==> src/rtl/cpu_pkg.sv <==
// Shared CPU definitions: opcode width, branch condition codes, fetch FSM states.
// Latency: n/a (types and constants only).
// Backpressure: n/a.
package cpu_pkg;

    localparam int OPCODE_W    = 5;
    localparam int CPU_INSTR_W = 16;

    typedef enum logic [1:0] {
        BR_ALWAYS = 2'd0,
        BR_Z      = 2'd1,
        BR_N      = 2'd2,
        BR_NEVER  = 2'd3
    } br_cond_t;

    typedef enum logic [1:0] {
        ST_IDLE  = 2'd0,
        ST_FETCH = 2'd1,
        ST_WAIT  = 2'd2,
        ST_EXEC  = 2'd3
    } fetch_state_t;

endpackage

==> src/rtl/fetch_unit_if.sv <==
// Instruction memory read port shared between fetch_unit and the memory.
// Latency: read data is valid exactly one cycle after i_rd.
// Backpressure: none; the memory has no wait states.
// Ports: i_addr/i_rd driven by the fetch side (master), i_rddata by memory (slave).
interface fetch_unit_if #(
    parameter int ADDR_W  = 16,
    parameter int INSTR_W = 16
);
    logic [ADDR_W-1:0]  i_addr;
    logic               i_rd;
    logic [INSTR_W-1:0] i_rddata;

    modport master (output i_addr, output i_rd, input  i_rddata);
    modport slave  (input  i_addr, input  i_rd, output i_rddata);
endinterface

==> src/rtl/fetch_unit_branch_resolve.sv <==
// Branch resolution: taken decision and next PC from flags and decoder controls.
// Latency: purely combinational.
// Backpressure: none.
// Ports: pc/flags/controls in; pc_plus2, taken, next_pc out.
module branch_resolve
    import cpu_pkg::*;
#(
    parameter int ADDR_W = 16
) (
    input  logic [ADDR_W-1:0] pc,
    input  logic              n_flag,
    input  logic              z_flag,
    input  logic              pc_src,
    input  logic              br_src,
    input  br_cond_t          br_cond,
    input  logic [ADDR_W-1:0] rd1,
    input  logic [ADDR_W-1:0] imm_ext,
    output logic [ADDR_W-1:0] pc_plus2,
    output logic              taken,
    output logic [ADDR_W-1:0] next_pc
);
    logic              cond_ok;
    logic [ADDR_W-1:0] target;

    always_comb begin
        pc_plus2 = pc + ADDR_W'(2);

        cond_ok = 1'b0;
        case (br_cond)
            BR_ALWAYS: cond_ok = 1'b1;
            BR_Z:      cond_ok = z_flag;
            BR_N:      cond_ok = n_flag;
            default:   cond_ok = 1'b0;
        endcase

        // pc_src=1 means sequential, so only pc_src=0 can branch.
        taken = !pc_src && cond_ok;

        // Additions wrap naturally; bit 0 cleared so the PC stays halfword aligned.
        target    = br_src ? (pc_plus2 + imm_ext) : rd1;
        target[0] = 1'b0;

        next_pc = taken ? target : pc_plus2;
    end
endmodule

==> src/rtl/fetch_unit.sv <==
// Fetch/PC-sequencing stage: owns PC, IR and N/Z flags; one instruction per FETCH-WAIT-EXEC.
// Latency: 3 cycles per unstalled instruction; first FETCH one cycle after reset release.
// Backpressure: stall holds EXEC (IR/PC stable, no commit) until released.
// Ports: clk/reset; mem (instruction read port); stall; ir/opcode/ir_valid/pc/pc_plus2 to
//        decode; PCSrc/BrSrc/BrCond/rd1/imm_ext branch controls; NZ/alu_result flag update;
//        n_flag/z_flag/taken status.
module fetch_unit
    import cpu_pkg::*;
#(
    parameter int                ADDR_W   = 16,
    parameter int                INSTR_W  = CPU_INSTR_W,
    parameter logic [ADDR_W-1:0] RESET_PC = 16'h0000
) (
    input  logic                 clk,
    input  logic                 reset,
    fetch_unit_if.master         mem,
    input  logic                 stall,
    output logic [INSTR_W-1:0]   ir,
    output logic [OPCODE_W-1:0]  opcode,
    output logic                 ir_valid,
    output logic [ADDR_W-1:0]    pc,
    output logic [ADDR_W-1:0]    pc_plus2,
    input  logic                 PCSrc,
    input  logic                 BrSrc,
    input  logic [1:0]           BrCond,
    input  logic [ADDR_W-1:0]    rd1,
    input  logic [ADDR_W-1:0]    imm_ext,
    input  logic                 NZ,
    input  logic [15:0]          alu_result,
    output logic                 n_flag,
    output logic                 z_flag,
    output logic                 taken
);
    fetch_state_t       state_q, state_d;
    logic [ADDR_W-1:0]  pc_q, pc_d;
    logic [INSTR_W-1:0] ir_q, ir_d;
    logic               n_q, n_d;
    logic               z_q, z_d;

    logic               br_taken;
    logic [ADDR_W-1:0]  next_pc;

    // Flags fed in are the pre-commit values, so an instruction's own NZ
    // update never influences its own branch.
    branch_resolve #(.ADDR_W(ADDR_W)) u_branch_resolve (
        .pc       (pc_q),
        .n_flag   (n_q),
        .z_flag   (z_q),
        .pc_src   (PCSrc),
        .br_src   (BrSrc),
        .br_cond  (br_cond_t'(BrCond)),
        .rd1      (rd1),
        .imm_ext  (imm_ext),
        .pc_plus2 (pc_plus2),
        .taken    (br_taken),
        .next_pc  (next_pc)
    );

    always_ff @(posedge clk or posedge reset) begin
        if (reset) begin
            state_q <= ST_IDLE;
            pc_q    <= RESET_PC;
            ir_q    <= '0;
            n_q     <= 1'b0;
            z_q     <= 1'b0;
        end else begin
            state_q <= state_d;
            pc_q    <= pc_d;
            ir_q    <= ir_d;
            n_q     <= n_d;
            z_q     <= z_d;
        end
    end

    always_comb begin
        state_d = state_q;
        pc_d    = pc_q;
        ir_d    = ir_q;
        n_d     = n_q;
        z_d     = z_q;

        case (state_q)
            ST_IDLE:  state_d = ST_FETCH;
            ST_FETCH: state_d = ST_WAIT;
            ST_WAIT: begin
                // Only place read data is captured: one cycle after i_rd.
                ir_d    = mem.i_rddata;
                state_d = ST_EXEC;
            end
            ST_EXEC: begin
                if (!stall) begin
                    pc_d = next_pc;
                    if (NZ) begin
                        z_d = (alu_result == 16'd0);
                        n_d = alu_result[15];
                    end
                    state_d = ST_FETCH;
                end
            end
            default:  state_d = ST_IDLE;
        endcase
    end

    assign mem.i_rd   = (state_q == ST_FETCH);
    assign mem.i_addr = pc_q;
    assign ir         = ir_q;
    assign opcode     = ir_q[OPCODE_W-1:0];
    assign ir_valid   = (state_q == ST_EXEC);
    assign pc         = pc_q;
    assign n_flag     = n_q;
    assign z_flag     = z_q;
    // Branch controls are only meaningful while an instruction is executing.
    assign taken      = ir_valid && br_taken;
endmodule

==> src/flat_wrapper.sv <==
// flat-port wrapper written by rule: the top's interface ports become plain ports
module fetch_unit_flat import cpu_pkg::*;
#(
    parameter int                ADDR_W   = 16,
    parameter int                INSTR_W  = CPU_INSTR_W,
    parameter logic [ADDR_W-1:0] RESET_PC = 16'h0000
)
  (clk, reset, stall, ir, opcode, ir_valid, pc, pc_plus2, PCSrc, BrSrc, BrCond, rd1, imm_ext, NZ, alu_result, n_flag, z_flag, taken, mem_i_addr, mem_i_rd, mem_i_rddata);
  fetch_unit_if #(.ADDR_W(ADDR_W), .INSTR_W(INSTR_W)) mem_i ();
  input  logic clk;
  input  logic reset;
  input  logic stall;
  output logic [INSTR_W-1:0] ir;
  output logic [OPCODE_W-1:0] opcode;
  output logic ir_valid;
  output logic [ADDR_W-1:0] pc;
  output logic [ADDR_W-1:0] pc_plus2;
  input  logic PCSrc;
  input  logic BrSrc;
  input  logic [1:0] BrCond;
  input  logic [ADDR_W-1:0] rd1;
  input  logic [ADDR_W-1:0] imm_ext;
  input  logic NZ;
  input  logic [15:0] alu_result;
  output logic n_flag;
  output logic z_flag;
  output logic taken;
  output wire logic [$bits(mem_i.i_addr)-1:0] mem_i_addr;
  output wire logic [$bits(mem_i.i_rd)-1:0] mem_i_rd;
  input wire logic [$bits(mem_i.i_rddata)-1:0] mem_i_rddata;
  assign mem_i_addr = mem_i.i_addr;
  assign mem_i_rd = mem_i.i_rd;
  assign mem_i.i_rddata = mem_i_rddata;
  fetch_unit #(.ADDR_W(ADDR_W), .INSTR_W(INSTR_W), .RESET_PC(RESET_PC)) u_core (.clk(clk), .reset(reset), .mem(mem_i), .stall(stall), .ir(ir), .opcode(opcode), .ir_valid(ir_valid), .pc(pc), .pc_plus2(pc_plus2), .PCSrc(PCSrc), .BrSrc(BrSrc), .BrCond(BrCond), .rd1(rd1), .imm_ext(imm_ext), .NZ(NZ), .alu_result(alu_result), .n_flag(n_flag), .z_flag(z_flag), .taken(taken));
endmodule
==> config.mk <==
export PLATFORM = ihp-sg13g2
export DESIGN_NAME = fetch_unit_flat
export DESIGN_NICKNAME = d
export VERILOG_FILES = /design/src/rtl/cpu_pkg.sv /design/src/rtl/fetch_unit_if.sv /design/src/rtl/fetch_unit_branch_resolve.sv /design/src/rtl/fetch_unit.sv /design/src/flat_wrapper.sv
export SDC_FILE = /design/constraint.sdc
export NUM_CORES = 1
export LEC_CHECK = 0
export BUFFER_PORTS_ARGS = -buffer_cell sg13g2_buf_2
export CAP_MARGIN = 20
export CORE_ASPECT_RATIO = 0.7
export CORE_MARGIN = 24
export CORE_UTILIZATION = 45
export CTS_CLUSTER_SIZE = 4
export DETAILED_ROUTE_END_ITERATION = 12
export PLACE_DENSITY = 0.77
export SYNTH_ARGS = -nofsm -noshare
export SYNTH_HDL_FRONTEND = slang
export SYNTH_SLANG_ARGS = --single-unit
export TNS_END_PERCENT = 10
==> constraint.sdc <==
create_clock -name clk -period 2.3 [get_ports clk]
set_clock_uncertainty 0.2 [all_clocks]
set_input_delay 0.46 -clock clk [delete_from_list [all_inputs] [get_ports clk]]
set_output_delay 0.46 -clock clk [all_outputs]
set_load 0.03 [all_outputs]
==> out/results.ini, run 1 <==
[outcome]
status=finished with violations
violations=negative setup slack

[critical_path]
path_cells=buf_8 > o21ai_1 > a221oi_1 > buf_1 > a21oi_2 > a221oi_1 > buf_2 > o21ai_1 > or4_1 > a21oi_2 > a221oi_1 > a21oi_2 > buf_2 > a21o_1 > nand4_1 > o21ai_1
critPathArrivalTime_ns=2.35
worst_path_largest_cell_delay_ns=0.30
ff2ff_path_depth=16
cp.required_ns=2.18
critPathCaptureType=register
cp_num_cells=16
critPathTopFamily=compound AO/OA/AOI/OAI gates
crit_buf_inv=4
start_kind=input pin
critical_path.max_fanout=4
critPathKind=in -> reg
cpMaxStageDelayCell=or4_1

[grt]
grt_use_metal4_pct=0
busiest_layer=Metal2
antenna_found_initial=0
overflow=0
grt_pass1_vias=3571
grtUsagemetal2_pct=19.1
track_usage_pct=8.10
grt_pass1_wl_mm=23.6
grt_max_degree=9
use_metal3_pct=14.0

[final_layout]
finish.instance_area_um2=7340
n_antenna_cell=0
fillerInstances=616
fin_nets=679
layout-drive-gt1-share_pct=29.9
syn_to_final_growth_pct=33.2

[timing]
period_needed_ns=2.47
drv_fanout=0
hold_violations=0
setup_viol=10
worstMarginPinSlew_ns=0.427
fin_crit_sh_pct=108
setup_ws_ns=-0.174
fmax_mhz=404
relSlewSlack_pct=83.0
rsz0062_at_grt=true
drv_slew=0

[power]
p_seq_share_pct=32.5
finalPower_mw=4.26
swShare_pct=43.6
powerDensity_nw_per_um2=580
internal_power_mw=2.40
power.share.clock_pct=7.3
power_frac_comb_pct=60.2
power_switching_mw=1.86
p_leak_nw=304
irDropWorstVdd_v=0.00986

[cts]
cts.path.max_buffers=2
cts_tree=built
clk_pin_slew_worst_paths_ns=0.04
clock_sinks=35
cts_root_buf=buf_4
numCtsBuffers=9
clock_latency_ns=0.22
hold_buffers=0
h-tree-depth=3

[synth]
synth_most_common_cell=o21ai_1
ys_seq_area_share_pct=31.1
avgSynthCellArea_um2=13.4
synthDominantCellAreaShare_pct=31.1
synth.area.top_cells=dfrbpq_1, xnor2_1, o21ai_1, mux2_1, nand2_1
yosysWarnings=1
ys_seq_elements=35
syn_inst=411
synth_common_cells=o21ai_1, nand2_1, buf_1
synth_area_leader_cell=dfrbpq_1
synth_cell_type_count=34
synth_flop_cell=dfrbpq_1
synth_area_um2=5510

[floorplan]
dieArea_um2=25300
die_w_um=180
taps=0
die_height_um=141
start_util_pct=48.0
row_count=23
io_pins=146
core_um2=11500

[drt]
ant_nets=0
wl_mm=15.9
viasPerCell=5.69
routedWlPerCell_um=26.0
drtPass1Iterations=4
vias=3480
route.detailed.drc=0
metal2Wirelength_mm=8.03
wl_metal3_mm=7.52
drtIter0Drc=232
wl_metal4_um=368

[placement]
hpwl_mm=13.3
place_congestion=0.596
place_area_um2=6880
port_buffers=140

[min_path]
hold_depth=1
hold_path.class=reg -> reg

[flow_run]
cap_violations=0

-- cell type report --
class | instances | area, um2 | share of cell area, %
clock buffers | 11 | 145 | 1.98
tie cells | 3 | 21.8 | 0.297
multi-input cells | 299 | 3220 | 43.9
inverters | 27 | 149 | 2.03
clock inverters | 5 | 27.2 | 0.371
flip-flops and latches | 35 | 1720 | 23.4
repair buffers | 232 | 2050 | 28.0
-- power by group through the flow --
stage	registers, mW	logic (mW)	clock network (mW)
6_report	1.38	2.57	0.309
5_1_grt	1.41	2.77	0.338
4_1_cts	1.39	2.49	0.314
3_5_place_dp	1.39	2.44	0
3_3_place_gp	1.39	2.39	0
2_1_floorplan	1.61	1.47	0
-- cell usage in the layout, fill, tap and decap left out, types with 5 or more instances in the layout --
master and n:
a21o_1 9, a21oi_1 23, a21oi_2 6, a221oi_1 9, a22oi_1 16, and2_1 5
buf_1 80, buf_2 148, buf_4 11, dfrbpq_1 32, inv_1 31, mux2_1 21
nand2_1 37, nand2b_1 7, nand3_1 14, nor2_1 26, nor3_1 12, nor4_1 5
o21ai_1 44, xnor2_1 28, xor2_1 6
-- registers in the layout, indices dropped and copies added, names as in the netlist --
name,flops
u_core.ir,16
u_core.mem.i_addr,15
u_core.n_flag,1
u_core.state_q,2
u_core.z_flag,1
-- logic make-up (layout without fill, tap and decap cells) --
| kind of cell | count (synthesis) | in the layout | synth area share [%] |
|---|---|---|---|
| XOR/XNOR | 34 | 34 | 8.96 |
| AND/OR/NAND/NOR | 137 | 137 | 22.0 |
| AO/OA/AOI/OAI | 107 | 107 | 19.8 |
| multiplexers | 21 | 21 | 6.92 |
| buffers and inverters | 76 | 275 | 11.1 |
| other | 1 | 3 | 0.132 |
| flip-flops | 35 | 35 | 31.1 |
-- per-stage QoR --
stage / utilization [%] / worst slack [ns] / hold WS [ns] / std cells / setup TNS, ns
global placement: 59.9 / -0.278 / 0.0962 / 576 / -1.34
global route: 64.0 / -0.358 / 0.124 / 612 / -3.20
finish: 64.0 / -0.174 / 0.106 / 612 / -1.02
detailed placement: 59.9 / -0.341 / 0.0971 / 576 / -1.81
CTS: 62.8 / -0.0967 / 0.111 / 599 / -0.537
floorplan: - / -0.139 / 0.0803 / 413 / -0.401
-- path summary, 6_finish.rpt --
check	start	to	slack [ns]
min in group asynchronous	reset	u_core.ir[13]	0.51
worst min-delay path	u_core.state_q[0]	u_core.state_q[0]	0.11
worst max register to register	u_core.mem.i_addr[1]	u_core.mem.i_addr[13]	-0.17
worst min register to register	u_core.state_q[0]	u_core.state_q[0]	0.11
max in group asynchronous	reset	u_core.mem.i_addr[13]	1.12
worst max-delay path	imm_ext[1]	u_core.mem.i_addr[13]	-0.17
-- metal layers --
| metal | part of all wire, % | vias to the layer above |
|---|---|---|
| Metal5 | 0 | - |
| Metal3 | 47 | 84 |
| Metal2 | 50 | 1576 |
| Metal4 | 2.3 | 0 |
| Metal1 | - | 1820 |
-- timing repair --
action | in CTS | in global routing
setup buffers | 7 | 13
pin swaps | 15 | 11
setup endpoints to repair | 9 | 12
resized for setup | 14 | 8
Note: power is estimated with default switching activity, not from simulation.
==> run 2: changes to the inputs <==
CTS_BUF_LIST = sg13g2_buf_16   (was default)
==> out/results.ini, run 2 (synthesized netlist as in run 1, its figures left out) <==
[outcome]
status=finished with violations
violations=negative setup slack

[power]
powerDensity_nw_per_um2=623
p_leak_nw=300
irDropWorstVdd_v=0.00589

[critical_path]
critPathCaptureType=register
ff2ff_setup_slack_ns=-0.14
critPathTopFamily=compound AO/OA/AOI/OAI gates
timing.rr.end=u_core.mem.i_addr[13]
cp.required_ns=2.12
cpMaxStageDelayCell=a221oi_1
critPathArrivalTime_ns=2.40
worst_path_largest_cell_delay_ns=0.28
path_cells=buf_16 > o21ai_1 > a221oi_1 > buf_1 > a21oi_2 > a221oi_1 > buf_2 > o21ai_1 > buf_1 > or4_1 > nand3_1 > a221oi_1 > a21oi_2 > buf_2 > a21o_1 > nand4_1 > o21ai_1
ff2ff_path_depth=16
critical_path.max_fanout=4
start_kind=input pin
critPathKind=in -> reg
crit_buf_inv=5
r2r-start=u_core.mem.i_addr[1]

[grt]
track_usage_pct=8.05
grt_max_degree=9
grt_pass1_wl_mm=23.6
grt_pass1_vias=3576
overflow=0
antenna_found_initial=0

[cts]
clk_pin_slew_worst_paths_ns=0.02
numCtsBuffers=9
clock_latency_ns=0.16
hold_buffers=0
clock_sinks=35
h-tree-depth=3
cts_root_buf=buf_16
cts.path.max_buffers=2
cts_tree=built

[drt]
drtIter0Drc=208
metal2Wirelength_mm=8.04
wl_metal3_mm=7.51
viasPerCell=5.70
routedWlPerCell_um=26.3
vias=3440
wl_metal4_um=278
drtPass1Iterations=4
route.detailed.drc=0
ant_nets=0
wl_mm=15.8

[min_path]
hold_path.class=reg -> reg
worstHoldStart=u_core.state_q[0]
hold_depth=1
hold_path_end=u_core.state_q[0]

[final_layout]
largest_register_ffs=16
n_antenna_cell=0
fillerInstances=595
multi_input_area_um2=3220
layout_common_cells=buf_2, buf_1, o21ai_1
fin_nets=670
layout-drive-gt1-share_pct=29.2
register_area_um2=1720
syn_to_final_growth_pct=37.0
final_common_cell=buf_2

[floorplan]
die_height_um=141
io_pins=146
row_count=23
die_w_um=180
core_um2=11500
dieArea_um2=25300
taps=0
start_util_pct=48.0

[placement]
place_congestion=0.596
hpwl_mm=13.3
port_buffers=140

[timing]
worstMarginPinSlew_ns=0.433
rsz0062_at_grt=true
hold_violations=0
period_needed_ns=2.58
setup_viol=9
fin_crit_sh_pct=112
drv_slew=0
setup-tns-final_ns=-1.63
drv_fanout=0
relSlewSlack_pct=82.7
holdWs_ns=0.102
setup_ws_ns=-0.279
fmax_mhz=388

[flow_run]
cap_violations=0

-- run 2: cell types whose count changed in the layout (fill, tap and decap cells not counted), moves of 2 or more --
| cell | previous run | this run |
|---|---|---|
| buf_1 | 80 | 75 |
| buf_2 | 148 | 144 |
| buf_16 | 1 | 11 |
| inv_1 | 31 | 33 |
| buf_4 | 11 | 0 |
-- run 2: how the worst max path moves through the flow --
stage	from	endpoint	cells after the start
finish	imm_ext[1]	u_core.mem.i_addr[13]	17
global route	imm_ext[1]	u_core.mem.i_addr[13]	17
CTS	imm_ext[3]	u_core.mem.i_addr[13]	16
detailed placement	imm_ext[2]	u_core.mem.i_addr[15]	16
global placement	imm_ext[1]	u_core.mem.i_addr[15]	15
floorplan	imm_ext[2]	u_core.mem.i_addr[15]	13
-- run 2: metrics by stage --
step	power, mW	util (%)	cells	area [um2]	setup WS [ns]
6_report	4.70	65.8	603	7550	-0.279
5_1_grt	4.96	65.8	603	7550	-0.407
4_1_cts	4.67	64.8	597	7440	-0.159
3_5_place_dp	3.84	59.9	576	6880	-0.341
3_3_place_gp	3.78	59.9	576	6880	-0.278
2_1_floorplan	3.08	-	413	5570	-0.139
-- run 2: repair_timing --
action / CTS / global route
gates resized for setup: 7 / 9
endpoints found under the setup margin: 8 / 12
setup buffers: 5 / 6
pin swaps: 15 / 17
-- run 2: layout make-up --
cell class                      count  area share, %
Clock inverter                      7          0.505
Tie cell                            3          0.288
Sequential cell                    35           22.8
Timing Repair Buffer              223           26.3
Multi-Input combinational cell    299           42.7
Clock buffer                        9           5.41
Inverter                           27           1.97
-- run 2: routing by layer --
metal / part of all wire (%) / global-route usage, % / vias to the layer above
Metal1: - / - / 1800
Metal2: 51 / 18.7 / 1581
Metal3: 47 / 14.0 / 59
Metal4: 1.8 / 0 / 0
Metal5: 0 / 0 / -
-- run 2: power by group --
| group | total, mW | switching [mW] | internal, mW |
|---|---|---|---|
| clock network | 0.794 | 0.217 | 0.576 |
| logic | 2.51 | 1.53 | 0.983 |
| registers | 1.39 | 0.169 | 1.22 |
